## config.mk

```make
export PLATFORM = ihp-sg13g2
export DESIGN_NAME = timebase_controller
export DESIGN_NICKNAME = d
export VERILOG_FILES = /design/src/rtl/timebase_controller.sv
export SDC_FILE = /design/constraint.sdc
export NUM_CORES = 1
export LEC_CHECK = 0
export BUFFER_PORTS_ARGS = -buffer_cell sg13g2_buf_4
export CORE_MARGIN = 20
export CORE_UTILIZATION = 58
export CTS_BUF_LIST = sg13g2_buf_2
export DETAILED_ROUTE_END_ITERATION = 8
export GPL_TIMING_DRIVEN = 0
export MAX_ROUTING_LAYER = Metal4
export PLACE_DENSITY = 0.82
export SYNTH_ARGS = -nofsm -noshare
export SYNTH_HDL_FRONTEND = slang
export SYNTH_SLANG_ARGS = --single-unit
```

## constraint.sdc

```tcl
create_clock -name i_clock -period 3 [get_ports i_clock]
set_input_delay 0.45 -clock i_clock [delete_from_list [all_inputs] [get_ports i_clock]]
set_output_delay 0.45 -clock i_clock [all_outputs]
set_load 0.03 [all_outputs]
```

## src/rtl/timebase_controller.sv

```systemverilog
// -----------------------------------------------------------------------------
// timebase_controller
// Scope timebase and capture sequencer. Generates the ADC sample strobe and a
// square-wave sample clock at a runtime-selectable rate (divisor MIN_DIV << i).
// It also sequences one capture into sample RAM: arm, wait for trigger, write
// CAPTURE_DEPTH samples, then report done.
//
// Optional feature macro: PRETRIGGER_EN
//   Defined   : ARMED writes on every tick into a circular buffer. The trigger
//               is accepted only after CAPTURE_DEPTH/2 ARMED writes.
//               CAPTURE then writes CAPTURE_DEPTH/2 - 1 further samples.
//   Undefined : no writes in ARMED. The trigger sample is the first write.
//
// Ports
//   i_clock          system clock
//   i_reset_n        asynchronous active-low reset
//   i_rate_up        pulse: request the next slower timebase
//   i_rate_down      pulse: request the next faster timebase
//   i_arm            pulse: start a capture (honoured in IDLE/DONE only)
//   i_trigger        trigger detector, sampled on sample ticks in ARMED only
//   o_sample_tick    one-cycle sample enable
//   o_sample_clock   square-wave ADC clock
//   o_rate_index     active timebase index
//   o_sample_addr    RAM write address
//   o_capture_we     RAM write enable (only ever high with o_sample_tick)
//   o_busy           high in ARMED or CAPTURE
//   o_done           capture complete
//   o_trigger_addr   RAM address of the trigger sample
//
// Assumes MIN_DIV >= 2 and CAPTURE_DEPTH >= 4 (power of two).
// -----------------------------------------------------------------------------
module timebase_controller #(
    parameter int unsigned MIN_DIV       = 50,
    parameter int unsigned NUM_RATES     = 8,
    parameter int unsigned DIV_WIDTH     = 16,
    parameter int unsigned CAPTURE_DEPTH = 1024,
    parameter int unsigned ADDR_WIDTH    = 10
) (
    input  logic                  i_clock,
    input  logic                  i_reset_n,
    input  logic                  i_rate_up,
    input  logic                  i_rate_down,
    input  logic                  i_arm,
    input  logic                  i_trigger,
    output logic                  o_sample_tick,
    output logic                  o_sample_clock,
    output logic [2:0]            o_rate_index,
    output logic [ADDR_WIDTH-1:0] o_sample_addr,
    output logic                  o_capture_we,
    output logic                  o_busy,
    output logic                  o_done,
    output logic [ADDR_WIDTH-1:0] o_trigger_addr
);

    localparam int unsigned RATE_W = 3;
    localparam int unsigned CNT_W  = ADDR_WIDTH + 1;
    localparam logic [RATE_W-1:0] RATE_MAX = RATE_W'(NUM_RATES - 1);

`ifdef PRETRIGGER_EN
    // Writes in CAPTURE, counting the trigger write itself.
    localparam int unsigned POST_WRITES = CAPTURE_DEPTH / 2;
    // Pre-trigger writes required before a trigger is accepted.
    localparam int unsigned ARM_FILL    = CAPTURE_DEPTH / 2;
`else
    localparam int unsigned POST_WRITES = CAPTURE_DEPTH;
`endif

    typedef enum logic [1:0] {
        S_IDLE    = 2'd0,
        S_ARMED   = 2'd1,
        S_CAPTURE = 2'd2,
        S_DONE    = 2'd3
    } state_t;

    typedef enum logic [1:0] {
        P_NONE = 2'd0,
        P_UP   = 2'd1,
        P_DOWN = 2'd2
    } pend_t;

    // Timebase registers
    logic [DIV_WIDTH-1:0]  r_count;
    logic [RATE_W-1:0]     r_rate_index;
    pend_t                 r_pend;
    logic                  r_sample_tick;
    logic                  r_sample_clock;

    // Capture registers
    state_t                r_state;
    logic [ADDR_WIDTH-1:0] r_sample_addr;
    logic [ADDR_WIDTH-1:0] r_trigger_addr;
    logic                  r_capture_we;
    logic                  r_busy;
    logic                  r_done;
    logic [CNT_W-1:0]      r_wr_cnt;

    // Timebase wires
    logic [DIV_WIDTH-1:0]  w_div;
    logic [DIV_WIDTH-1:0]  w_half;
    logic                  w_wrap;
    logic                  w_rate_ok;

    // Next-state wires
    state_t                w_state_nxt;
    logic [ADDR_WIDTH-1:0] w_addr_nxt;
    logic [ADDR_WIDTH-1:0] w_taddr_nxt;
    logic                  w_we_nxt;
    logic                  w_busy_nxt;
    logic                  w_done_nxt;
    logic [CNT_W-1:0]      w_wr_cnt_nxt;

    // Divisor for the active rate; w_wrap marks the last count of a period,
    // i.e. the cycle whose closing edge raises o_sample_tick.
    assign w_div     = DIV_WIDTH'(MIN_DIV) << r_rate_index;
    assign w_half    = w_div >> 1;
    assign w_wrap    = (r_count == (w_div - DIV_WIDTH'(1)));
    assign w_rate_ok = (r_state == S_IDLE) || (r_state == S_DONE);

    // Period counter, tick and ADC clock
    always_ff @(posedge i_clock or negedge i_reset_n) begin
        if (!i_reset_n) begin
            r_count        <= '0;
            r_sample_tick  <= 1'b0;
            r_sample_clock <= 1'b0;
        end else begin
            r_count        <= w_wrap ? '0 : (r_count + DIV_WIDTH'(1));
            r_sample_tick  <= w_wrap;
            r_sample_clock <= (r_count < w_half);
        end
    end

    // Rate request capture and application. The request is applied on a wrap
    // edge, so the new divisor starts with a fresh count of 0 (no runt period).
    // A request arriving on the apply edge becomes the next pending one.
    always_ff @(posedge i_clock or negedge i_reset_n) begin
        if (!i_reset_n) begin
            r_pend       <= P_NONE;
            r_rate_index <= '0;
        end else begin
            if (i_rate_up && !i_rate_down) begin
                r_pend <= P_UP;
            end else if (i_rate_down && !i_rate_up) begin
                r_pend <= P_DOWN;
            end else if (w_wrap && w_rate_ok) begin
                r_pend <= P_NONE;
            end

            if (w_wrap && w_rate_ok) begin
                if ((r_pend == P_UP) && (r_rate_index != RATE_MAX)) begin
                    r_rate_index <= r_rate_index + RATE_W'(1);
                end else if ((r_pend == P_DOWN) && (r_rate_index != '0)) begin
                    r_rate_index <= r_rate_index - RATE_W'(1);
                end
            end
        end
    end

    // Capture FSM state and registered outputs
    always_ff @(posedge i_clock or negedge i_reset_n) begin
        if (!i_reset_n) begin
            r_state        <= S_IDLE;
            r_sample_addr  <= '0;
            r_trigger_addr <= '0;
            r_capture_we   <= 1'b0;
            r_busy         <= 1'b0;
            r_done         <= 1'b0;
            r_wr_cnt       <= '0;
        end else begin
            r_state        <= w_state_nxt;
            r_sample_addr  <= w_addr_nxt;
            r_trigger_addr <= w_taddr_nxt;
            r_capture_we   <= w_we_nxt;
            r_busy         <= w_busy_nxt;
            r_done         <= w_done_nxt;
            r_wr_cnt       <= w_wr_cnt_nxt;
        end
    end

    // Capture FSM next state. Write decisions use w_wrap so that capture_we is
    // registered on the same edge as sample_tick; the address advances on the
    // edge after a write so the RAM sees a stable address during the write.
    always_comb begin
        w_state_nxt  = r_state;
        w_addr_nxt   = r_sample_addr;
        w_taddr_nxt  = r_trigger_addr;
        w_we_nxt     = 1'b0;
        w_done_nxt   = r_done;
        w_wr_cnt_nxt = r_wr_cnt;

        if (r_capture_we) begin
            w_addr_nxt = r_sample_addr + ADDR_WIDTH'(1);
        end

        case (r_state)
            S_IDLE: begin
                if (i_arm) begin
                    w_state_nxt  = S_ARMED;
                    w_addr_nxt   = '0;
                    w_done_nxt   = 1'b0;
                    w_wr_cnt_nxt = '0;
                end
            end

            S_ARMED: begin
                if (w_wrap) begin
`ifdef PRETRIGGER_EN
                    w_we_nxt = 1'b1;
                    if (i_trigger && (r_wr_cnt == CNT_W'(ARM_FILL))) begin
                        w_taddr_nxt  = r_sample_addr;
                        w_wr_cnt_nxt = CNT_W'(1);
                        w_state_nxt  = S_CAPTURE;
                    end else if (r_wr_cnt != CNT_W'(ARM_FILL)) begin
                        w_wr_cnt_nxt = r_wr_cnt + CNT_W'(1);
                    end
`else
                    if (i_trigger) begin
                        w_we_nxt     = 1'b1;
                        w_taddr_nxt  = r_sample_addr;
                        w_wr_cnt_nxt = CNT_W'(1);
                        w_state_nxt  = S_CAPTURE;
                    end
`endif
                end
            end

            S_CAPTURE: begin
                if (w_wrap) begin
                    w_we_nxt     = 1'b1;
                    w_wr_cnt_nxt = r_wr_cnt + CNT_W'(1);
                    if ((r_wr_cnt + CNT_W'(1)) == CNT_W'(POST_WRITES)) begin
                        w_state_nxt = S_DONE;
                        w_done_nxt  = 1'b1;
                    end
                end
            end

            S_DONE: begin
                if (i_arm) begin
                    w_state_nxt  = S_ARMED;
                    w_addr_nxt   = '0;
                    w_done_nxt   = 1'b0;
                    w_wr_cnt_nxt = '0;
                end
            end

            default: begin
                w_state_nxt = S_IDLE;
            end
        endcase

        w_busy_nxt = (w_state_nxt == S_ARMED) || (w_state_nxt == S_CAPTURE);
    end

    assign o_sample_tick  = r_sample_tick;
    assign o_sample_clock = r_sample_clock;
    assign o_rate_index   = r_rate_index;
    assign o_sample_addr  = r_sample_addr;
    assign o_capture_we   = r_capture_we;
    assign o_busy         = r_busy;
    assign o_done         = r_done;
    assign o_trigger_addr = r_trigger_addr;

endmodule

```

==> results of run 1 <==
## cell usage after synthesis (9+ instances only)
cell / number / area share
inv_1: 28 / 0.024
nand2_1: 24 / 0.028
nor3_1: 16 / 0.023
a21oi_1: 16 / 0.023
dfrbpq_1: 59 / 0.46
mux2_1: 12 / 0.035
buf_2: 13 / 0.019
nand3_1: 17 / 0.025
nand4_1: 12 / 0.021
and2_1: 9 / 0.013
buf_1: 11 / 0.013
o21ai_1: 33 / 0.048
nand2b_1: 14 / 0.020
and3_1: 9 / 0.018
a221oi_1: 14 / 0.033
nor2_1: 39 / 0.045
xnor2_1: 21 / 0.049
## worst register-to-register path: stages, from the launching register on
cell and delay (ns):
dfrbpq_1 0.25, buf_2 0.13, buf_1 0.17, o21ai_1 0.10, a221oi_1 0.25, nand4_1 0.18
nor4_2 0.15, nand3_1 0.12, buf_4 0.11, buf_1 0.18, mux2_1 0.19
## worst paths after layout
kind                                        startpoint                             to  slack (ns)  cells after the start
hold / removal                   r_count[14]$_DFF_PN0_          r_count[14]$_DFF_PN0_        0.30                      1
min in group asynchronous                    i_reset_n        r_wr_cnt[7]$_DFFE_PN0P_        0.62                      3
setup reg to reg           o_rate_index[0]$_DFFE_PN0P_  o_trigger_addr[0]$_DFFE_PN0P_        1.05                     10
max in group asynchronous                    i_reset_n          r_count[14]$_DFF_PN0_        1.74                      5
setup / recovery           o_rate_index[0]$_DFFE_PN0P_  o_trigger_addr[0]$_DFFE_PN0P_        1.05                     10
hold reg to reg                  r_count[14]$_DFF_PN0_          r_count[14]$_DFF_PN0_        0.30                      1
## where the power goes
part           internal (mW)  total, mW  switching, mW
combinational         0.0394     0.0861         0.0467
clock                  0.115      0.297          0.182
sequential              1.05       1.07         0.0129
total                   1.21       1.45          0.241
## logic make-up (layout without fill, tap and decap cells)
group                  count (synthesis)  count (layout)  synth area share
AND/OR/NAND/NOR                      171             171             0.248
AO/OA/AOI/OAI                         75              75             0.126
flip-flops                            59              59             0.462
buffers and inverters                 54             143            0.0607
XOR/XNOR                              29              29            0.0673
multiplexers                          12              12            0.0348
## metal layers
layer	GRT usage	up-vias
Metal2	0.198	1449
Metal4	0.000458	0
Metal5	-	-
Metal1	-	1607
Metal3	0.132	93
## area by class of cell
| type | count | share of cell area |
|---|---|---|
| Buffer | 26 | 0.0317 |
| Clock buffer | 17 | 0.0215 |
| Sequential cell | 59 | 0.404 |
| Clock inverter | 5 | 0.00380 |
| Multi-Input combinational cell | 287 | 0.416 |
| Inverter | 28 | 0.0213 |
| Timing Repair Buffer | 67 | 0.101 |
## through the flow
| step | total power, mW | util | hold slack, ns |
|---|---|---|---|
| after floorplan | 1.12 | - | 0.261 |
| after global placement | 1.16 | 0.664 | 0.272 |
| after detailed placement | 1.17 | 0.688 | 0.288 |
| after CTS | 1.46 | 0.706 | 0.287 |
| after global routing | 1.50 | 0.706 | 0.268 |
| final | 1.45 | 0.706 | 0.301 |
## sequential cells by signal, indices dropped and copies added, names as in the netlist
register	count
r_wr_cnt	11
r_state	2
o_done	1
o_sample_tick	1
r_pend	2
o_sample_addr	10
r_count	16
o_sample_clock	1
o_busy	1
o_capture_we	1
o_trigger_addr	10
o_rate_index	3
==> results.yml, run 1 <==
job:
  cap_violations: 0
clocking:
  clk_transition_reported_paths_ns: 0.05
  cts_resized: 0
  cts_root_buf: "buf_2"
  cts_tree: "done"
  htree_levels: 4
  cts_num_sinks: 59
  ctsHoldBuffers: 0
  clock_path_buffers: 2
  clkLatencyLatePin_ns: 0.33
  cts_setup_buffers: 0
  cts_buffers: 17
power:
  power_leakage_nw: 227
  powerDensity_mw_per_mm2: 202
  irDropWorstVdd_mv: 1.70
cells_and_area:
  mostFrequentLayoutCells: "dfrbpq_1, buf_1, nor2_1, buf_4"
  instances_no_fill: 489
  area.sequential_mm2: 0.00289
  finalNetCount: 492
  drive_gt1_frac: 0.135
  syn_to_final_growth_pct: 14.5
  final_common_cell: "dfrbpq_1"
  nFillCells: 494
  final_cell_area_mm2: 0.00716
  multi_input_area_mm2: 0.00298
  antenna_cells: 0
status:
  violations: "fanout limit"
  outcome: "complete, but fails checks"
detailed_routing:
  totalWireLength_mm: 11.7
  vias: 3149
  drtPass1Iterations: 4
  dr_wl_metal4_um: 435
  ant_nets: 0
  metal2_length_mm: 5.69
  dr_wl_metal3_mm: 5.54
  highest_layer: "Metal4"
  post_drt_wl_per_cell_um: 23.9
  drtIter0Drc: 360
  drc: 0
  via_per_inst: 6.44
setup_path:
  cp_common_cell: "buf_1"
  cp_slowest_cell: "dfrbpq_1"
  worst-path-max-fanout: 8
  crit_required_ns: 3.19
  path_delay_family: "buffers and inverters"
  end_kind: "flip-flop"
  cp-start-kind: "flip-flop"
  arrival_ns: 2.15
  cp_cell_sequence: "buf_2 > buf_1 > o21ai_1 > a221oi_1 > nand4_1 > nor4_2 > nand3_1 > buf_4 > buf_1 > mux2_1"
  max_stage_delay_ns: 0.25
  critPathKind: "flip-flop to flip-flop"
  path_buf_inv: 4
global_route:
  grt_max_degree: 17
  gr-usage-all-layers: 0.112
  grt_pass1_wl_mm: 19.1
  antenna_found_initial: 0
  grt_pass1_vias: 3183
  gr-total-overflow: 0
timing:
  tns_ns: 0
  drv_slew: 0
  max_slew.worst_pin.slew_ns: 0.274
  fin_crit_ns: 1.95
  setup_viol: 0
  slew_headroom: 0.891
  fin_skew_ns: 0.0183
  fmax_ghz: 0.512
  setup_slack_ns: 1.05
  fanout_violations: 1
  grt_setup_unrepaired: "false"
  period_share: 0.651
  hold_viol: 0
logic_synthesis:
  syn-mean-instance-area_um2: 15.6
  ys_seq_area_frac: 0.462
  synthDistinctLibCells: 29
  ys.flop_type: "dfrbpq_1"
  ys_seq_elements: 59
  synth_nets: 406
  netlist_area_mm2: 0.00625
  yosysWarnings: 1
  syn_inst: 400
place:
  hpwlAfterDp_mm: 8.94
  postPlaceCellArea_mm2: 0.00698
  io_buffers: 33
  dp_cells: 467
  gp_congestion: 0.587
  post-place-ws_ns: 1.10
die:
  die_w_um: 144
  placeableCoreArea_mm2: 0.0101
  die-area_mm2: 0.0207
  rows: 26
  io_pins: 34
  die_h_um: 144
  taps: 0
  start_util: 0.616
min_path:
  hp-class: "flip-flop to flip-flop"
Power figures use the tool's default switching activity.
==> run 2, diff against run 1 <==
- ABC_AREA: not set -> 1
- CORE_UTILIZATION: 58 -> 55
- clock period: 3 -> 1.7 ns (I/O delays scaled with it)
==> run 2 against run 1 <==
- the run ends with fanout limit, setup timing unresolved
- design area grew 6.4%
- clock-buffer cell count unchanged
- worst setup slack lost 1.2 ns
- area after synthesis is 4.4% lower
- sequential share of layout area is 2.4 points lower
- via count increased by 7.1%
- critical endpoint is now o_rate_index[1]$_DFFE_PN0P_
==> results.yml, run 2 <==
setup_path:
  critPathKind: "flip-flop to flip-flop"
  arrival_ns: 2.01
  cp_slowest_cell: "dfrbpq_2"
  path_delay_family: "simple AND/OR/NAND/NOR gates"
  max_stage_delay_ns: 0.23
  cp_common_cell: "nand3_1"
  end_kind: "flip-flop"
  worst-path-max-fanout: 8
  path_buf_inv: 4
  crit_required_ns: 1.89
  cp_cell_sequence: "buf_8 > buf_16 > nand3_1 > xnor2_1 > nand2_1 > nor2_2 > nand3_1 > nor2b_2 > buf_8 > buf_16 > nand3_1 > nor2b_1 > nor2_1 > a21oi_1"
  cp-start-kind: "flip-flop"
global_route:
  gr-total-overflow: 0
  gr-usage-all-layers: 0.110
  grt_max_degree: 17
  grt_pass1_wl_mm: 19.2
  grt_pass1_vias: 3189
  antenna_found_initial: 0
die:
  taps: 0
  rows: 26
  io_pins: 34
  start_util: 0.587
  die_h_um: 144
  die-area_mm2: 0.0208
  placeableCoreArea_mm2: 0.0102
  die_w_um: 144
logic_synthesis:
  syn_inst: 417
  netlist_area_mm2: 0.00598
  synthTopCellsByCount: "nand2_1, dfrbpq_1, nor2_1"
  yosysWarnings: 1
  ys.flop_type: "dfrbpq_1"
  ys_seq_elements: 59
  synth_area_leaders: "dfrbpq_1, nand2_1, nor2_1"
  syn-mean-instance-area_um2: 14.3
  yosysTopAreaCellShare: 0.483
  synth.most_common_cell: "nand2_1"
  synth_nets: 423
  ys_seq_area_frac: 0.483
  synthDistinctLibCells: 28
  synth_largest_area_cell: "dfrbpq_1"
cells_and_area:
  nFillCells: 426
  largest_register: "r_count"
  drive_gt1_frac: 0.240
  syn_to_final_growth_pct: 27.4
  instances_no_fill: 545
  mostFrequentLayoutCells: "nand2_1, buf_1, dfrbpq_1, inv_1, nor2_1"
  final_common_cell: "nand2_1"
  antenna_cells: 0
  finalNetCount: 548
  largest_reg_flops: 16
  top_regs: "r_count (16), r_wr_cnt (11)"
  final_cell_area_mm2: 0.00762
  utilization: 0.748
place:
  post-place-ws_ns: -0.755
  io_buffers: 33
  hpwlAfterDp_mm: 8.28
  gp_congestion: 0.640
  dp_cells: 471
  postPlaceCellArea_mm2: 0.00661
detailed_routing:
  drtPass1Iterations: 4
  post_drt_wl_per_cell_um: 23.5
  totalWireLength_mm: 12.8
  drtIter0Drc: 257
  vias: 3373
  via_per_inst: 6.19
  drc: 0
  ant_nets: 0
timing:
  hold_viol: 0
  holdWs_ns: 0.111
  fmax_ghz: 0.551
  fin_crit_ns: 1.81
  period_share: 1.07
  max_slew.worst_pin.slew_ns: 0.250
  fin_skew_ns: 0.0216
  setup_slack_ns: -0.114
  fanout_violations: 1
  setup_viol: 23
  slew_headroom: 0.900
  drv_slew: 0
  tns_ns: -1.40
  grt_setup_unrepaired: "true"
clocking:
  clock_path_buffers: 2
  cts_tree: "done"
  clk_transition_reported_paths_ns: 0.06
  cts_num_sinks: 59
  cts_buffers: 17
  ctsHoldBuffers: 0
  cts_root_buf: "buf_2"
  clkLatencyLatePin_ns: 0.34
  htree_levels: 4
power:
  irDropWorstVdd_mv: 3.61
  powerDensity_mw_per_mm2: 336
  p_total_mw: 2.56
  power_leakage_nw: 222
status:
  violations: "fanout limit, setup timing"
  outcome: "complete, but fails checks"
min_path:
  hp-class: "input pin to flip-flop"
job:
  cap_violations: 0
[run 2: changes by cell type after synthesis, moves of 10 or more]
cell	delta
nand2_2	+10
buf_2	-13
xnor2_1	-16
nand2_1	+59
inv_1	+17
a221oi_1	-13
nor2_1	+16
[run 2: where the power goes]
part	total [mW]	switching, mW	internal [mW]
sequential	1.90	0.0148	1.88
combinational	0.123	0.0622	0.0607
clock	0.535	0.332	0.202
total	2.56	0.409	2.15
[run 2: repair_timing]
item	CTS	global route
endpoints found under the setup margin	43	40
gates resized for setup	33	43
setup buffers	34	32
endpoints found under the hold margin	0	0
pin swaps	13	26
[run 2: logic make-up (layout without fill, tap and decap cells)]
kind of cell / after synthesis / in the layout / synth area share
simple gates: 236 / 236 / 0.331
flops: 59 / 59 / 0.483
buf+inv: 58 / 186 / 0.0728
compound gates: 53 / 53 / 0.0834
xor+xnor: 6 / 6 / 0.0146
mux: 5 / 5 / 0.0152
[run 2: final timing paths]
| check | startpoint | to | slack, ns | cells past startpoint |
|---|---|---|---|---|
| setup reg to reg | o_rate_index[2]$_DFFE_PN0P_ | o_rate_index[1]$_DFFE_PN0P_ | -0.11 | 14 |
| hold reg to reg | o_trigger_addr[7]$_DFFE_PN0P_ | o_trigger_addr[7]$_DFFE_PN0P_ | 0.30 | 2 |
| hold / removal | i_rate_down | r_pend[1]$_DFFE_PN0P_ | 0.11 | 3 |
| setup / recovery | o_rate_index[2]$_DFFE_PN0P_ | o_rate_index[1]$_DFFE_PN0P_ | -0.11 | 14 |
| max in group asynchronous | i_reset_n | o_sample_addr[6]$_DFF_PN0_ | 0.89 | 4 |
| min in group asynchronous | i_reset_n | o_trigger_addr[7]$_DFFE_PN0P_ | 0.38 | 3 |
[run 2: area by class of cell]
type                    instances  area, um^2  share of cell area
plain buffers                   8         160              0.0210
clock buffers                  17         154              0.0202
clock inverters                 5        27.2             0.00357
inverters                      48         283              0.0372
multi-input cells             300        2760               0.362
flip-flops and latches         59        2900               0.380
repair buffers                108        1340               0.176
[run 2: routing by layer]
metal   vias to the layer above  track usage  wire [um]
Metal2                     1552        0.200       6450
Metal4                        0      0.00263       1030
Metal5                        -            -          0
Metal1                     1646            -          -
Metal3                      175        0.123       5340
[run 2: worst min-delay path, delay by kind of cell]
family	cells	cell delay, ns
simple gates	2	0.10
buf+inv	1	0.06
